`src/rtl/img_pattern_tx.sv`:
```
// Sensor parallel-interface pattern transmitter: one frame of decrementing 12-bit pixels per cmd_frame toggle.
// Define IMG_PATTERN_TX_PIXCOUNT_EN to enable the status_pixelCount counter (otherwise it is tied to 0).
module img_pattern_tx #(
    parameter int ImgWidth  = 2304,
    parameter int ImgHeight = 1296,
    parameter int LineBlank = 8,
    parameter int FramePre  = 4,
    parameter int FramePost = 4
) (
    input  logic        clk,
    input  logic        rst_,
    input  logic        cmd_frame,
    output logic        status_frameDone,
    output logic [31:0] status_pixelCount,
    output logic [11:0] img_d,
    output logic        img_fv,
    output logic        img_lv
);

    localparam int MaxA   = (ImgWidth > LineBlank) ? ImgWidth : LineBlank;
    localparam int MaxB   = (FramePre > FramePost) ? FramePre : FramePost;
    localparam int CntMax = (MaxA > MaxB) ? MaxA : MaxB;
    localparam int CntW   = $clog2(CntMax + 1);
    localparam int RowW   = $clog2(ImgHeight + 1);

    localparam logic [CntW-1:0] PreLast   = CntW'(FramePre - 1);
    localparam logic [CntW-1:0] LineLast  = CntW'(ImgWidth - 1);
    localparam logic [CntW-1:0] BlankLast = CntW'(LineBlank - 1);
    localparam logic [CntW-1:0] PostLast  = CntW'(FramePost - 1);
    localparam logic [RowW-1:0] RowLast   = RowW'(ImgHeight - 1);

    typedef enum logic [2:0] {IDLE, PRE, LINE, BLANK, POST} state_t;

    state_t          state, state_nx;
    logic [CntW-1:0] cnt, cnt_nx;
    logic [RowW-1:0] row, row_nx;
    logic            cmd_copy, cmd_copy_nx;
    logic [11:0]     pix, pix_nx;
    logic [11:0]     img_d_nx;
    logic            done_nx;

    // cnt counts cycles within the current state; pix holds the next pixel to present
    always_comb begin
        state_nx    = state;
        cnt_nx      = cnt + 1'b1;
        row_nx      = row;
        cmd_copy_nx = cmd_copy;
        pix_nx      = pix;
        done_nx     = status_frameDone;
        img_d_nx    = '0;

        case (state)
            IDLE: begin
                cnt_nx = '0;
                row_nx = '0;
                if (cmd_frame != cmd_copy) begin
                    cmd_copy_nx = cmd_frame;
                    pix_nx      = 12'hFFF;
                    state_nx    = PRE;
                end
            end
            PRE: begin
                if (cnt == PreLast) begin
                    cnt_nx   = '0;
                    state_nx = LINE;
                end
            end
            LINE: begin
                if (cnt == LineLast) begin
                    cnt_nx   = '0;
                    row_nx   = row + 1'b1;
                    state_nx = (row == RowLast) ? POST : BLANK;
                end
            end
            BLANK: begin
                if (cnt == BlankLast) begin
                    cnt_nx   = '0;
                    state_nx = LINE;
                end
            end
            POST: begin
                if (cnt == PostLast) begin
                    cnt_nx   = '0;
                    row_nx   = '0;
                    done_nx  = ~status_frameDone;
                    state_nx = IDLE;
                end
            end
            default: begin
                cnt_nx   = '0;
                row_nx   = '0;
                state_nx = IDLE;
            end
        endcase

        if (state_nx == LINE) begin
            img_d_nx = pix;
            pix_nx   = pix - 12'd1;
        end
    end

    // Outputs are derived from the next state so they line up with the registered state
    always_ff @(posedge clk or negedge rst_) begin
        if (!rst_) begin
            state            <= IDLE;
            cnt              <= '0;
            row              <= '0;
            cmd_copy         <= 1'b0;
            pix              <= '0;
            img_fv           <= 1'b0;
            img_lv           <= 1'b0;
            img_d            <= '0;
            status_frameDone <= 1'b0;
        end else begin
            state            <= state_nx;
            cnt              <= cnt_nx;
            row              <= row_nx;
            cmd_copy         <= cmd_copy_nx;
            pix              <= pix_nx;
            img_fv           <= (state_nx != IDLE);
            img_lv           <= (state_nx == LINE);
            img_d            <= img_d_nx;
            status_frameDone <= done_nx;
        end
    end

`ifdef IMG_PATTERN_TX_PIXCOUNT_EN
    logic [31:0] pix_count;

    always_ff @(posedge clk or negedge rst_) begin
        if (!rst_) begin
            pix_count <= '0;
        end else if (state == IDLE && state_nx == PRE) begin
            pix_count <= '0;
        end else if (state_nx == LINE && pix_count != 32'hFFFF_FFFF) begin
            pix_count <= pix_count + 32'd1;
        end
    end

    assign status_pixelCount = pix_count;
`else
    assign status_pixelCount = 32'd0;
`endif

endmodule
```
`config.mk`:
```
export PLATFORM = asap7
export DESIGN_NAME = img_pattern_tx
export DESIGN_NICKNAME = d
export VERILOG_FILES = /design/src/rtl/img_pattern_tx.sv
export SDC_FILE = /design/constraint.sdc
export NUM_CORES = 1
export LEC_CHECK = 0
export BUFFER_PORTS_ARGS = -buffer_cell BUFx2_ASAP7_75t_R
export CAP_MARGIN = 10
export CORE_MARGIN = 0.5
export CORE_UTILIZATION = 37
export CORNER = BC
export DETAILED_ROUTE_END_ITERATION = 16
export GPL_TIMING_DRIVEN = 0
export PLACE_DENSITY = 0.67
export SYNTH_ARGS = -nofsm -noshare
export SYNTH_HDL_FRONTEND = slang
export SYNTH_SLANG_ARGS = --single-unit
```
`constraint.sdc`:
```
# times in ps, capacitances in fF
create_clock -name clk -period 240 [get_ports clk]
set_input_delay 12 -clock clk [delete_from_list [all_inputs] [get_ports clk]]
set_output_delay 12 -clock clk [all_outputs]
set_load 2 [all_outputs]
```
`asap7_excerpts/config.mk`:
```
# Excerpt of asap7/config.mk
# A value set with ?= is a default, which the design's own settings replace.
export DONT_USE_CELLS          = *x1p*_ASAP7* *xp*_ASAP7*
export DONT_USE_CELLS          += SDF* ICG*
export IO_PLACER_H             ?= M4
export IO_PLACER_V             ?= M5
export PLACE_DENSITY ?= 0.60
export MIN_ROUTING_LAYER       ?= M2
export MIN_CLK_ROUTING_LAYER   ?= M4
export MAX_ROUTING_LAYER       ?= M7
```
`asap7_excerpts/tech.lef`:
```
# Excerpt of asap7/lef/asap7_tech_1x_201209.lef
LAYER M2
  TYPE ROUTING ;
  DIRECTION HORIZONTAL ;
  WIDTH 0.018 ;
  PITCH 0.045 0.036 ;
END M2
LAYER M3
  TYPE ROUTING ;
  DIRECTION VERTICAL ;
  PITCH 0.036 ;
  WIDTH 0.018 ;
END M3
LAYER M4
  TYPE ROUTING ;
  DIRECTION HORIZONTAL ;
  PITCH 0.048 ;
  WIDTH 0.024 ;
END M4
LAYER M5
  TYPE ROUTING ;
  DIRECTION VERTICAL ;
  PITCH 0.048 ;
  WIDTH 0.024 ;
END M5
LAYER M6
  TYPE ROUTING ;
  DIRECTION HORIZONTAL ;
  PITCH 0.064 ;
  WIDTH 0.032 ;
END M6
LAYER M7
  TYPE ROUTING ;
  DIRECTION VERTICAL ;
  PITCH 0.064 ;
  WIDTH 0.032 ;
  TYPE ROUTING ;
  DIRECTION VERTICAL ;
END M7
# Excerpt of asap7/lef/asap7sc7p5t_28_R_1x_220121a.lef
SITE asap7sc7p5t
  CLASS CORE ;
  SIZE 0.054 BY 0.270 ;
END asap7sc7p5t
```
`asap7_excerpts/setRC.tcl`:
```
# Excerpt of asap7/setRC.tcl
# kohm/um and fF/um, for estimates until the routed wires are extracted.
set_layer_rc -layer M2 -resistance 4.62311E-02 -capacitance 1.84542E-01
set_layer_rc -layer M3 -resistance 3.63251E-02 -capacitance 1.53955E-01
set_layer_rc -layer M4 -resistance 2.03083E-02 -capacitance 1.89434E-01
set_layer_rc -layer M5 -resistance 1.93005E-02 -capacitance 1.71593E-01
set_layer_rc -layer M6 -resistance 1.18619E-02 -capacitance 1.76146E-01
set_layer_rc -layer M7 -resistance 1.25311E-02 -capacitance 1.47030E-01
set_wire_rc -signal -resistance 3.23151E-02 -capacitance 1.73323E-01
set_wire_rc -clock -resistance 5.13971E-02 -capacitance 1.44549E-01
```
`asap7_excerpts/cells.lib`:
```
/* Excerpt of the cell library that the flow read, with its values unchanged. Cells: for some kinds
   of gate, the type with the most instances after synthesis of the first run. It also covers part
   of the worst setup path after layout of the first run. Delay tables are given for some arcs of
   that path. Units and nominal conditions, the same in each file, are given once. Other cells,
   attributes and tables are omitted. */
/* asap7/lib/NLDM/asap7sc7p5t_INVBUF_RVT_FF_nldm_220122.lib.gz */
library (asap7sc7p5t_INVBUF_RVT_FF_nldm_211120) {
  delay_model : table_lookup;
  capacitive_load_unit (1,ff);
  leakage_power_unit : "1pW";
  time_unit : "1ps";
  voltage_unit : "1V";
  input_threshold_pct_fall : 50;
  input_threshold_pct_rise : 50;
  nom_temperature : 0;
  nom_voltage : 0.77;
  output_threshold_pct_fall : 50;
  output_threshold_pct_rise : 50;
  slew_lower_threshold_pct_fall : 10;
  slew_lower_threshold_pct_rise : 10;
  slew_upper_threshold_pct_fall : 90;
  slew_upper_threshold_pct_rise : 90;
  operating_conditions (PVT_0P77V_0C) {
    process : 1;
    temperature : 0;
    voltage : 0.77;
  }
  lu_table_template (delay_template_7x7_x1) {
    variable_1 : input_net_transition;
    variable_2 : total_output_net_capacitance;
  }
  cell (BUFx2_ASAP7_75t_R) {
    area : 0.0729;
    leakage_power () {
      value : 86.9786;
    }
    pin (Y) {
      direction : output;
      function : "A";
      max_capacitance : 92.16;
    }
    pin (A) {
      direction : input;
      capacitance : 0.577042;
    }
  }
  cell (BUFx6f_ASAP7_75t_R) {
    area : 0.1458;
    pin (Y) {
      direction : output;
      function : "A";
      max_capacitance : 184.32;
      timing () {
        related_pin : "A";
        timing_sense : positive_unate;
        timing_type : combinational;
        cell_fall (delay_template_7x7_x1) {
          index_1 ("5, 10, 20, 40, 80, 160, 320");
          index_2 ("2.88, 5.76, 11.52, 23.04, 46.08, 92.16, 184.32");
          values ( \
            "11.6621, 13.293, 16.0337, 20.8956, 30.1405, 48.369, 84.7359", \
            "13.3651, 14.9841, 17.745, 22.5971, 31.841, 50.0699, 86.4332", \
            "16.4406, 18.0847, 20.795, 25.6444, 34.9128, 53.1437, 89.5148", \
            "20.8547, 22.59, 25.426, 30.38, 39.6808, 57.9089, 94.2168", \
            "27.0463, 28.9333, 31.9833, 37.1106, 46.4456, 64.7215, 101.006", \
            "35.7222, 37.8226, 41.1084, 46.4533, 55.8543, 74.0139, 110.301", \
            "48.2373, 50.5824, 54.2681, 60.1279, 69.7688, 87.9994, 124.265" \
          );
        }
      }
    }
    pin (A) {
      direction : input;
      capacitance : 1.33316;
    }
  }
  cell (INVx1_ASAP7_75t_R) {
    area : 0.04374;
    leakage_power () {
      value : 32.6162;
    }
    pin (Y) {
      direction : output;
      function : "!A";
      max_capacitance : 46.08;
    }
    pin (A) {
      direction : input;
      capacitance : 0.683716;
    }
  }
}
/* asap7/lib/NLDM/asap7sc7p5t_SIMPLE_RVT_FF_nldm_211120.lib.gz */
library (asap7sc7p5t_SIMPLE_RVT_FF_nldm_250407) {
  lu_table_template (delay_template_7x7) {
    variable_1 : input_net_transition;
    variable_2 : total_output_net_capacitance;
  }
  cell (AND3x1_ASAP7_75t_R) {
    area : 0.08748;
    cell_leakage_power : 64.4823;
    leakage_power () {
      value : 64.4823;
    }
    pin (Y) {
      direction : output;
      function : "(A * B * C)";
      max_capacitance : 46.08;
    }
    pin (A) {
      direction : input;
      capacitance : 0.653322;
    }
    pin (B) {
      direction : input;
      capacitance : 0.612447;
    }
    pin (C) {
      direction : input;
      capacitance : 0.645417;
    }
  }
  cell (NAND2x2_ASAP7_75t_R) {
    area : 0.1458;
    pin (Y) {
      direction : output;
      function : "(!A) + (!B)";
      max_capacitance : 92.16;
      timing () {
        related_pin : "B";
        timing_sense : negative_unate;
        timing_type : combinational;
        cell_rise (delay_template_7x7) {
          index_1 ("5, 10, 20, 40, 80, 160, 320");
          index_2 ("1.44, 2.88, 5.76, 11.52, 23.04, 46.08, 92.16");
          values ( \
            "6.34255, 8.44249, 12.4331, 20.1678, 35.4578, 65.9191, 126.773", \
            "7.92297, 10.0419, 14.0515, 21.8378, 37.182, 67.673, 128.519", \
            "10.1703, 12.9648, 17.418, 25.23, 40.6147, 71.1516, 132.055", \
            "13.4707, 17.103, 22.9483, 32.1045, 47.5638, 78.1597, 139.102", \
            "18.4065, 23.1983, 30.8732, 42.9056, 61.3501, 92.3147, 153.208", \
            "26.0384, 32.2279, 42.4121, 58.3301, 82.613, 119.963, 181.664", \
            "38.362, 46.5426, 59.8287, 80.7345, 113.105, 162.384, 237.035" \
          );
        }
      }
    }
    pin (A) {
      direction : input;
      capacitance : 2.09909;
    }
    pin (B) {
      direction : input;
      capacitance : 2.22176;
    }
  }
  cell (NOR2x1_ASAP7_75t_R) {
    area : 0.08748;
    cell_leakage_power : 45.8729;
    leakage_power () {
      value : 45.8729;
    }
    pin (Y) {
      direction : output;
      function : "(!A * !B)";
      max_capacitance : 46.08;
    }
    pin (A) {
      direction : input;
      capacitance : 1.08944;
    }
    pin (B) {
      direction : input;
      capacitance : 1.10419;
    }
  }
  cell (OR2x6_ASAP7_75t_R) {
    area : 0.17496;
    pin (Y) {
      direction : output;
      function : "(A) + (B)";
      max_capacitance : 184.32;
      timing () {
        related_pin : "B";
        timing_sense : positive_unate;
        timing_type : combinational;
        cell_fall (delay_template_7x7) {
          index_1 ("5, 10, 20, 40, 80, 160, 320");
          index_2 ("2.88, 5.76, 11.52, 23.04, 46.08, 92.16, 184.32");
          values ( \
            "18.3755, 20.3946, 23.6763, 29.1725, 38.9046, 57.3727, 93.8161", \
            "19.5842, 21.6025, 24.8864, 30.3842, 40.1195, 58.591, 95.0375", \
            "21.9088, 23.9224, 27.1993, 32.7001, 42.4409, 60.9143, 97.3651", \
            "25.7401, 27.8116, 31.1491, 36.7153, 46.5087, 64.9737, 101.429", \
            "31.3391, 33.5084, 36.9886, 42.6791, 52.6359, 71.1958, 107.623", \
            "39.3928, 41.703, 45.4085, 51.3458, 61.4558, 80.0468, 116.536", \
            "50.9314, 53.4639, 57.5182, 63.8777, 74.4057, 93.2621, 129.676" \
          );
        }
      }
    }
    pin (A) {
      direction : input;
      capacitance : 1.11296;
    }
    pin (B) {
      direction : input;
      capacitance : 1.10821;
    }
  }
}
/* asap7/lib/NLDM/asap7sc7p5t_SEQ_RVT_FF_nldm_220123.lib */
library (asap7sc7p5t_SEQ_RVT_FF_nldm_220123) {
  cell (DFFASRHQNx1_ASAP7_75t_R) {
    area : 0.37908;
    leakage_power () {
      value : 190.671;
    }
    pin (QN) {
      direction : output;
      function : "IQN";
      max_capacitance : 46.08;
    }
    pin (CLK) {
      direction : input;
      capacitance : 0.503152;
    }
    pin (D) {
      direction : input;
      capacitance : 0.623429;
    }
    pin (RESETN) {
      direction : input;
      capacitance : 0.802909;
    }
    pin (SETN) {
      direction : input;
      capacitance : 1.16446;
    }
    ff (IQN,IQNN) {
      clear : "!SETN";
      clocked_on : "CLK";
      next_state : "!D";
      preset : "!RESETN";
    }
  }
}
```
Yosys cells after proc, flatten, opt, wreduce, memory -nomap -nowiden
Cells that the tools add are included.

storage, ports and cells
  register bits = 54
  input bits = 3
  output and inout bits = 47
  logic and storage cells = 54

cells by class
  add/sub/neg operators = 3
  equality and inequality tests = 12
  muxes and demuxes = 18
  bitwise logic cells = 2
  reduce and logical (&&, ||, !) cells = 10

operators by type and width
  operator               number
  $mux 12                7
  $pmux 12 s3            1
  $pmux 11 s3            1
  $mux 11                2
  $mux 3                 6
  $pmux 3 s5             1
  $add 12x1->12 const B  1
  $eq 12x12->1 const B   1
  $eq 12x2->1 const B    1
  $eq 12x3->1 const B    1
  $sub 12x1->12 const B  1
  $add 11x1->11 const B  1
  $eq 11x11->1 const B   1
  $eq 3x2->1 const B     3
  $reduce_and 2->1       3
  $ne 2x2->1 const B     2
  $reduce_bool 2->1      2
  $reduce_or 2->1        2
  $eq 3x1->1 const B     1
  $eq 3x3->1 const B     1
  $logic_not 3->1        1
  $reduce_and 3->1       1
  $reduce_bool 3->1      1
  $not 1->1              2
  $ne 1x1->1             1

Longest topological paths before layout
Gate-level depths: netlist of the first run.

  word-level depth = 7
  depth in mapped cells = 8

Least setup slack after synthesis of the first run
No wires, ideal clock.

  path kind = flip-flop to flip-flop
  start point = reg cnt[1]
  end point = reg pix[7]
  setup time = 15.2 ps
  arrival = 241.5 ps
  data required time = 224.8 ps
  slack = -16.7 ps
  cell stages (with the launch flop) = 8
  path buffers = 1
  cell sequence = DFFASRHQNx1 -> OR5x2 -> NOR2x2 -> AND3x4 -> AOI211x1 -> BUFx3 -> OA211x2 -> AOI21x1

on the way
  cells in the longest elaborated chain, start to end = 6

RTL lines
  element                              line    source
  start: declaration                   35      logic [CntW-1:0] cnt, cnt_nx;
  start signal: assignment             116     cnt <= cnt_nx;
  $eq 12x2->1 (tied with other cells)  63, 82
  $mux 3, on equally long branches     n/a
  $pmux 3 s5 *                         52      case (state)
  $eq 3x2->1 *                         96      if (state_nx == LINE) begin
  $reduce_bool 2->1 (no line)          n/a
  $reduce_and 2->1 (no line)           n/a
  end signal: assignment               119     pix <= pix_nx;
  end: declaration                     38      logic [11:0] pix, pix_nx;

Every way passes the cells marked *; elsewhere a longest branch is shown, timed or not.
A chain may end at the register's enable or synchronous reset.

Worst setup path in the final report of the first run
  start point = reg cnt[2]
  end point = reg pix[5]

Same word-level chain as after synthesis.

The excerpt's cells in the synthesized netlist of the first run
cells by type
  library cell                   number  area of all instances (sq um)
  DFFASRHQNx1                    54      20.470
  BUFx2                          35      2.552
  INVx1                          34      1.487
  AND3x1                         22      1.925
  NOR2x1                         15      1.312
  BUFx6f                         1       0.146
  NAND2x2                        1       0.146
  types not in the excerpt (30)  135     14.930
  total                          297     42.967

Slew, load and delay along the final worst setup path of the first run
Loads are pin plus wire capacitance. Wire resistance can move a delay away from a plain table lookup.

start of the path
  path kind = flip-flop to flip-flop
  launch clock arrival = 43.6 ps

arcs
  library cell  arc      transitions  wire delay to the input (ps)  input slew (ps)  output load (fF)  arc delay (ps)  output arrival (ps)
  DFFASRHQNx1   CLK->QN  rise->fall   0.0                           21.0             1.65              45.8            89.5
  OR5x2         E->Y     fall->fall   0.1                           20.4             4.08              46.9            136.5
  OR2x6         B->Y     fall->fall   0.4                           21.9             4.38              23.1            160.0
  OA21x2        A2->Y    fall->fall   0.8                           10.1             4.06              22.3            183.1
  AO211x2       C->Y     fall->fall   0.3                           15.1             4.46              23.3            206.7
  BUFx6f        A->Y     fall->fall   0.3                           16.3             6.10              16.8            223.8
  NAND2x2       B->Y     fall->rise   0.6                           9.4              5.67              13.5            238.0
  INVx6         A->Y     rise->fall   0.5                           22.7             11.22             11.4            249.9
  AOI221x1      B1->Y    fall->rise   1.5                           16.4             1.22              14.0            265.3

end of the path
  arrival = 265.5 ps
  data required time = 272.2 ps
  slack = 6.7 ps

==> impl_metrics.ini, run 1 <==
[critical_path]
endpoint_kind = flip-flop
r2r_start = cnt[2]
slowest_stage = OR5x2
worst_setup_path_start_kind = flip-flop
regToRegSetupSlack_ps = 7
rr_endpoint = pix[5]
max_stage_delay_ps = 47
worstSetupPathType = flip-flop to flip-flop
crit_arrival_ps = 266
rr_worst_depth = 8
cp_max_fo = 9
path_cells = OR5x2 -> OR2x6 -> OA21x2 -> AO211x2 -> BUFx6f -> NAND2x2 -> INVx6 -> AOI221x1
crit_required_ps = 272

[logic_synthesis]
synth.avg_cell_area_um2 = 0.145
ys_warn_count = 1
synth_area_um2 = 43.0
synth_seq_cells = 54
ys_seq_area_share_pct = 47.6
ys_types = 37
synth_cells = 297

[cts]
cts-root-buf = BUFx4
cts.sinks = 54
cts_htree_levels = 2
path_clk_slew_ps = 23
clkLatencyLatePin_ps = 45
clock_path_buffers = 2
cts_made_buffers = 5
cts_tree = built

[status]
outcome = complete, but fails checks
failed_checks = negative hold slack

[flow_run]
cap_violations = 0

[drt]
drt_first_iter_violations = 49
wl_um = 708
drcViolationCount = 0
ant_nets = 0
wl_per_cell_um = 1.39
via_per_inst = 5.68
drt-pass1-iter-count = 2
dr_total_vias = 2891

[finish]
fin_nets = 433
area_growth_pct = 25.0
fillers = 593
fin_util_pct = 47.7
diodes = 0
mostFrequentLayoutCells = BUFx2, DFFASRHQNx1, TIEHIx1
drive_gt1_share_pct = 32.5

[global_routing]
grt.total_usage_pct = 6.54
grt_pass1_wl_um = 1200
grt_pass1_vias = 2663
grt_max_degree = 55
overflow = 0

[timing]
relSlewSlack_pct = 41.5
finalCritPeriodShare_pct = 97.2
setup_viol = 0
rsz0062_at_grt = false
max_freq_ghz = 4.29
tns_ps = 0
worst_slack_ps = 6.65
finalClockSkew_ps = 3.40
slew_violations = 0
min_period_ps = 233
hold-worst-slack_ps = -4.65
hold_viol = 12
worst_pin_slew_ps = 187

[placed_design]
dp_hpwl_um = 490
port_buffers = 17
gp_congestion = 0.494
dp_worst_setup_slack_ps = -32.6

[floorplanning]
core_area_um2 = 113
chipHeight_um = 11.8
io_pins = 50
dieArea_um2 = 139
placement_rows = 39
dieWidth_um = 11.8
start_util_pct = 38.2

[power_and_ir_drop]
power.total_mw = 1.12
powerDensity_mw_per_mm2 = 20900
leakage_nw = 27.3
ir_drop_mv = 5.63

[min_path]
min_path_type = input pin to async pin
synth_stat cells:
cell type,instances,area [um^2]
AND2x2,10,0.875
AND3x1,22,1.92
AND3x4,1,0.204
AND4x1,6,0.612
AND5x1,6,0.700
AO211x2,1,0.233
AO21x1,11,0.962
AO22x1,1,0.131
AO32x1,1,0.117
AOI211x1,1,0.175
AOI21x1,6,0.700
AOI221x1,4,0.816
AOI22x1,4,0.583
BUFx2,35,2.55
BUFx3,3,0.262
BUFx6f,1,0.146
DFFASRHQNx1,54,20.5
INVx1,34,1.49
INVx6,1,0.117
NAND2x1,11,0.962
NAND2x2,1,0.146
NOR2x1,15,1.31
NOR2x2,1,0.146
NOR3x1,2,0.321
OA211x2,3,0.350
OA21x2,10,1.02
OAI21x1,13,1.52
OR2x2,9,0.787
OR3x1,13,1.14
OR3x2,1,0.102
OR4x1,2,0.204
OR5x1,2,0.233
OR5x2,1,0.131
TIEHIx1,1,0.0437
TIELOx1,1,0.0437
XNOR2x2,4,0.642
XOR2x2,5,0.802
layer usage:
metal / vias to the layer above / routed length (um) / GRT usage, %
M3: 108 / 348 / 13.1
M4: 31 / 41 / 1.64
M2: 1601 / 298 / 15.6
M7: - / 0 / 0
M6: 0 / 0 / 0
M5: 0 / 19 / 1.75
M1: 1151 / - / -
state kept, by name (all words and copies together), names as in the netlist:
name	cells
cnt	12
img_d	12
pix	12
row	11
state	3
cmd_copy	1
img_fv	1
img_lv	1
status_frameDone	1
final cells by class:
cell class,instances,area [um^2],area share (%)
Inverter,35,1.60,2.99
Multi-Input combinational cell,167,18.3,34.1
Tap cell,78,2.27,4.24
Timing Repair Buffer,42,3.51,6.54
Clock buffer,6,0.583,1.09
Sequential cell,54,20.5,38.1
Buffer,39,3.03,5.65
Tie cell,86,3.76,7.01
Clock inverter,2,0.160,0.299
how the worst max path moves through the flow:
stage	cells after the start	startpoint	slack, ps	end
after floorplan	7	cnt[0]	-14	pix[7]
after global placement	7	cnt[0]	-32	pix[5]
after detailed placement	7	cnt[0]	-33	pix[5]
after CTS	8	cnt[4]	0.7	row[3]
after global routing	8	cnt[2]	0.08	pix[5]
final	8	cnt[2]	7	pix[5]
through the flow:
| stage | hold WS (ps) | instance area [um^2] | cells |
|---|---|---|---|
| after floorplan | -4.90 | 46.6 | 381 |
| after global placement | 29.7 | 50.2 | 476 |
| after detailed placement | 29.6 | 50.2 | 476 |
| after CTS | 3.00 | 52.4 | 501 |
| after global routing | 2.27 | 53.7 | 509 |
| final | -4.65 | 53.7 | 509 |
report_power, final:
part,internal (mW),switching (mW)
sequential,0.323,0.0331
combinational,0.277,0.319
clock,0.0608,0.111
timing repair:
action,CTS,global route
cloned,0,1
setup endpoints to repair,34,26
pin swaps,4,9
gates resized for setup,1,9
setup buffers,15,7
hold buffers,2,0
hold endpoints to repair,1,0
critical path: cells and delay by family, from the launching register on:
kind	cells	cell delay [ps]
AND/OR/NAND/NOR	3	84
AO/OA/AOI/OAI	3	60
flip-flops	1	46
buffers and inverters	2	28
kinds of logic after synthesis:
| logic type | Yosys count | share of synthesized area (%) |
|---|---|---|
| AO/OA/AOI/OAI | 55 | 15.4 |
| flip-flops | 54 | 47.6 |
| XOR/XNOR | 9 | 3.36 |
| AND/OR/NAND/NOR | 103 | 22.8 |
| other | 2 | 0.204 |
| buffers and inverters | 74 | 10.6 |
(Power assumes the default switching activity.)
==> inputs of run 2 (changes only) <==
--- a/config.mk
+++ b/config.mk
@@ -7,6 +7,7 @@
 export LEC_CHECK = 0
 export BUFFER_PORTS_ARGS = -buffer_cell BUFx2_ASAP7_75t_R
 export CAP_MARGIN = 10
+export CORE_ASPECT_RATIO = 1.4
 export CORE_MARGIN = 0.5
 export CORE_UTILIZATION = 37
 export CORNER = BC
==> impl_metrics.ini, run 2 (synthesized netlist as in run 1, its figures left out) <==
[power_and_ir_drop]
switching_share_pct = 41.5
power.share.clock_pct = 15.4
power.total_mw = 1.13
sequentialPowerShare_pct = 31.7
ir_drop_mv = 5.63
p_sw_mw = 0.468
leakage_nw = 27.3
power.internal_mw = 0.661
share_comb_of_total_power_pct = 52.9
powerDensity_mw_per_mm2 = 20800

[cts]
cts.sinks = 54
cts_htree_levels = 2
path_clk_slew_ps = 23
clock_path_buffers = 2
cts_made_buffers = 5
cts_tree = built
cts-root-buf = BUFx4
clkLatencyLatePin_ps = 45

[timing]
hold_viol = 0
slew_violations = 0
tns_ps = 0
finalClockSkew_ps = 3.41
relSlewSlack_pct = 45.8
setup_viol = 0
worst_pin_slew_ps = 173
finalCritPeriodShare_pct = 98.6
min_period_ps = 237
max_freq_ghz = 4.22
rsz0062_at_grt = true

[global_routing]
overflow = 0
grt.total_usage_pct = 6.71
grt_max_degree = 55
grt_pass1_vias = 2841
grt_pass1_wl_um = 1220

[placed_design]
port_buffers = 17
gp_congestion = 0.499
dpl_cell_area_um2 = 50.6
placed_cells = 492
dp_hpwl_um = 519

[drt]
ant_nets = 0
wl_um = 726
drt_first_iter_violations = 46
dr_total_vias = 2966
drcViolationCount = 0
via_per_inst = 5.66
wl_per_cell_um = 1.39
drt-pass1-iter-count = 4

[finish]
mostFrequentLayoutCells = DFFASRHQNx1, TIEHIx1, BUFx2
diodes = 0
finalInstanceArea_um2 = 54.2
area_growth_pct = 26.1
fin_nets = 432
fin_cells = 524
reg.largest.list = cnt x12, img_d x12, pix x12
drive_gt1_share_pct = 32.3
fin_util_pct = 47.3

[floorplanning]
start_util_pct = 37.5
placement_rows = 47
dieWidth_um = 10.1
io_pins = 50
dieArea_um2 = 139
core_area_um2 = 114
chipHeight_um = 13.8

[critical_path]
worstSetupPathType = flip-flop to flip-flop
crit_required_ps = 272
crit_arrival_ps = 268
cp_max_fo = 10
worst_setup_path_start_kind = flip-flop
endpoint_kind = flip-flop

[status]
outcome = finished clean

[flow_run]
cap_violations = 0

[min_path]
min_path_type = input pin to async pin
## run 2: stage by stage
| step | hold slack (ps) | worst slack [ps] |
|---|---|---|
| floorplan | -4.90 | -14.3 |
| global placement | 29.4 | -34.4 |
| detailed placement | 29.6 | -36.7 |
| CTS | 3.43 | 0.694 |
| global route | 4.04 | -2.91 |
| finish | 0.648 | 3.27 |
## run 2: what timing repair did
item	in CTS	in global routing
gates cloned	0	1
pin swaps	3	8
setup buffers	16	5
endpoints found under the hold margin	1	0
resized for setup	3	8
hold buffers	2	0
endpoints found under the setup margin	34	18
## run 2: layer usage
layer	part of all wire, %	global-route usage, %	vias up	routed length (um)
M1	-	-	1149	-
M2	32	12.9	1636	234
M3	57	15.4	139	414
M4	6.6	1.62	42	48
M5	4.0	2.32	0	29
M6	0	0	0	0
M7	0	0	-	0
## run 2: power groups by stage
| stage | logic (mW) | clock network [mW] | registers (mW) |
|---|---|---|---|
| final | 0.597 | 0.173 | 0.358 |
| after CTS | 0.544 | 0.179 | 0.358 |
| after global placement | 0.478 | 0 | 0.378 |
| after detailed placement | 0.481 | 0 | 0.379 |
| after floorplan | 0.405 | 0 | 0.373 |
| after global routing | 0.627 | 0.186 | 0.361 |
## run 2: area by class of cell
cell class              instances  area, um^2
fillers                       637        60.3
flip-flops and latches         54        20.5
multi-input cells             167        18.2
tie cells                      86        3.76
repair buffers                 41        3.37
plain buffers                  39        3.27
well taps                      94        2.74
inverters                      35        1.60
clock buffers                   5       0.510
clock inverters                 3       0.248
## run 2: worst max-delay path: stages, from the launching register on
cell and delay [ps]:
DFFASRHQNx1 46, OR5x2 43, OR2x2 24, OA21x2 25, AO211x2 27, BUFx6f 19, OA211x2 29, AOI21x1 10
## run 2: final timing paths
path	startpoint	end	slack, ps	cells past startpoint
max	cnt[4]	pix[6]	3	7
min	rst_	cnt[6]	0.6	1
max reg2reg	cnt[4]	pix[6]	3	7
min reg2reg	pix[8]	pix[8]	46	1
max in group asynchronous	rst_	pix[4]	209	1
min in group clk	cmd_frame	cmd_copy	5	4
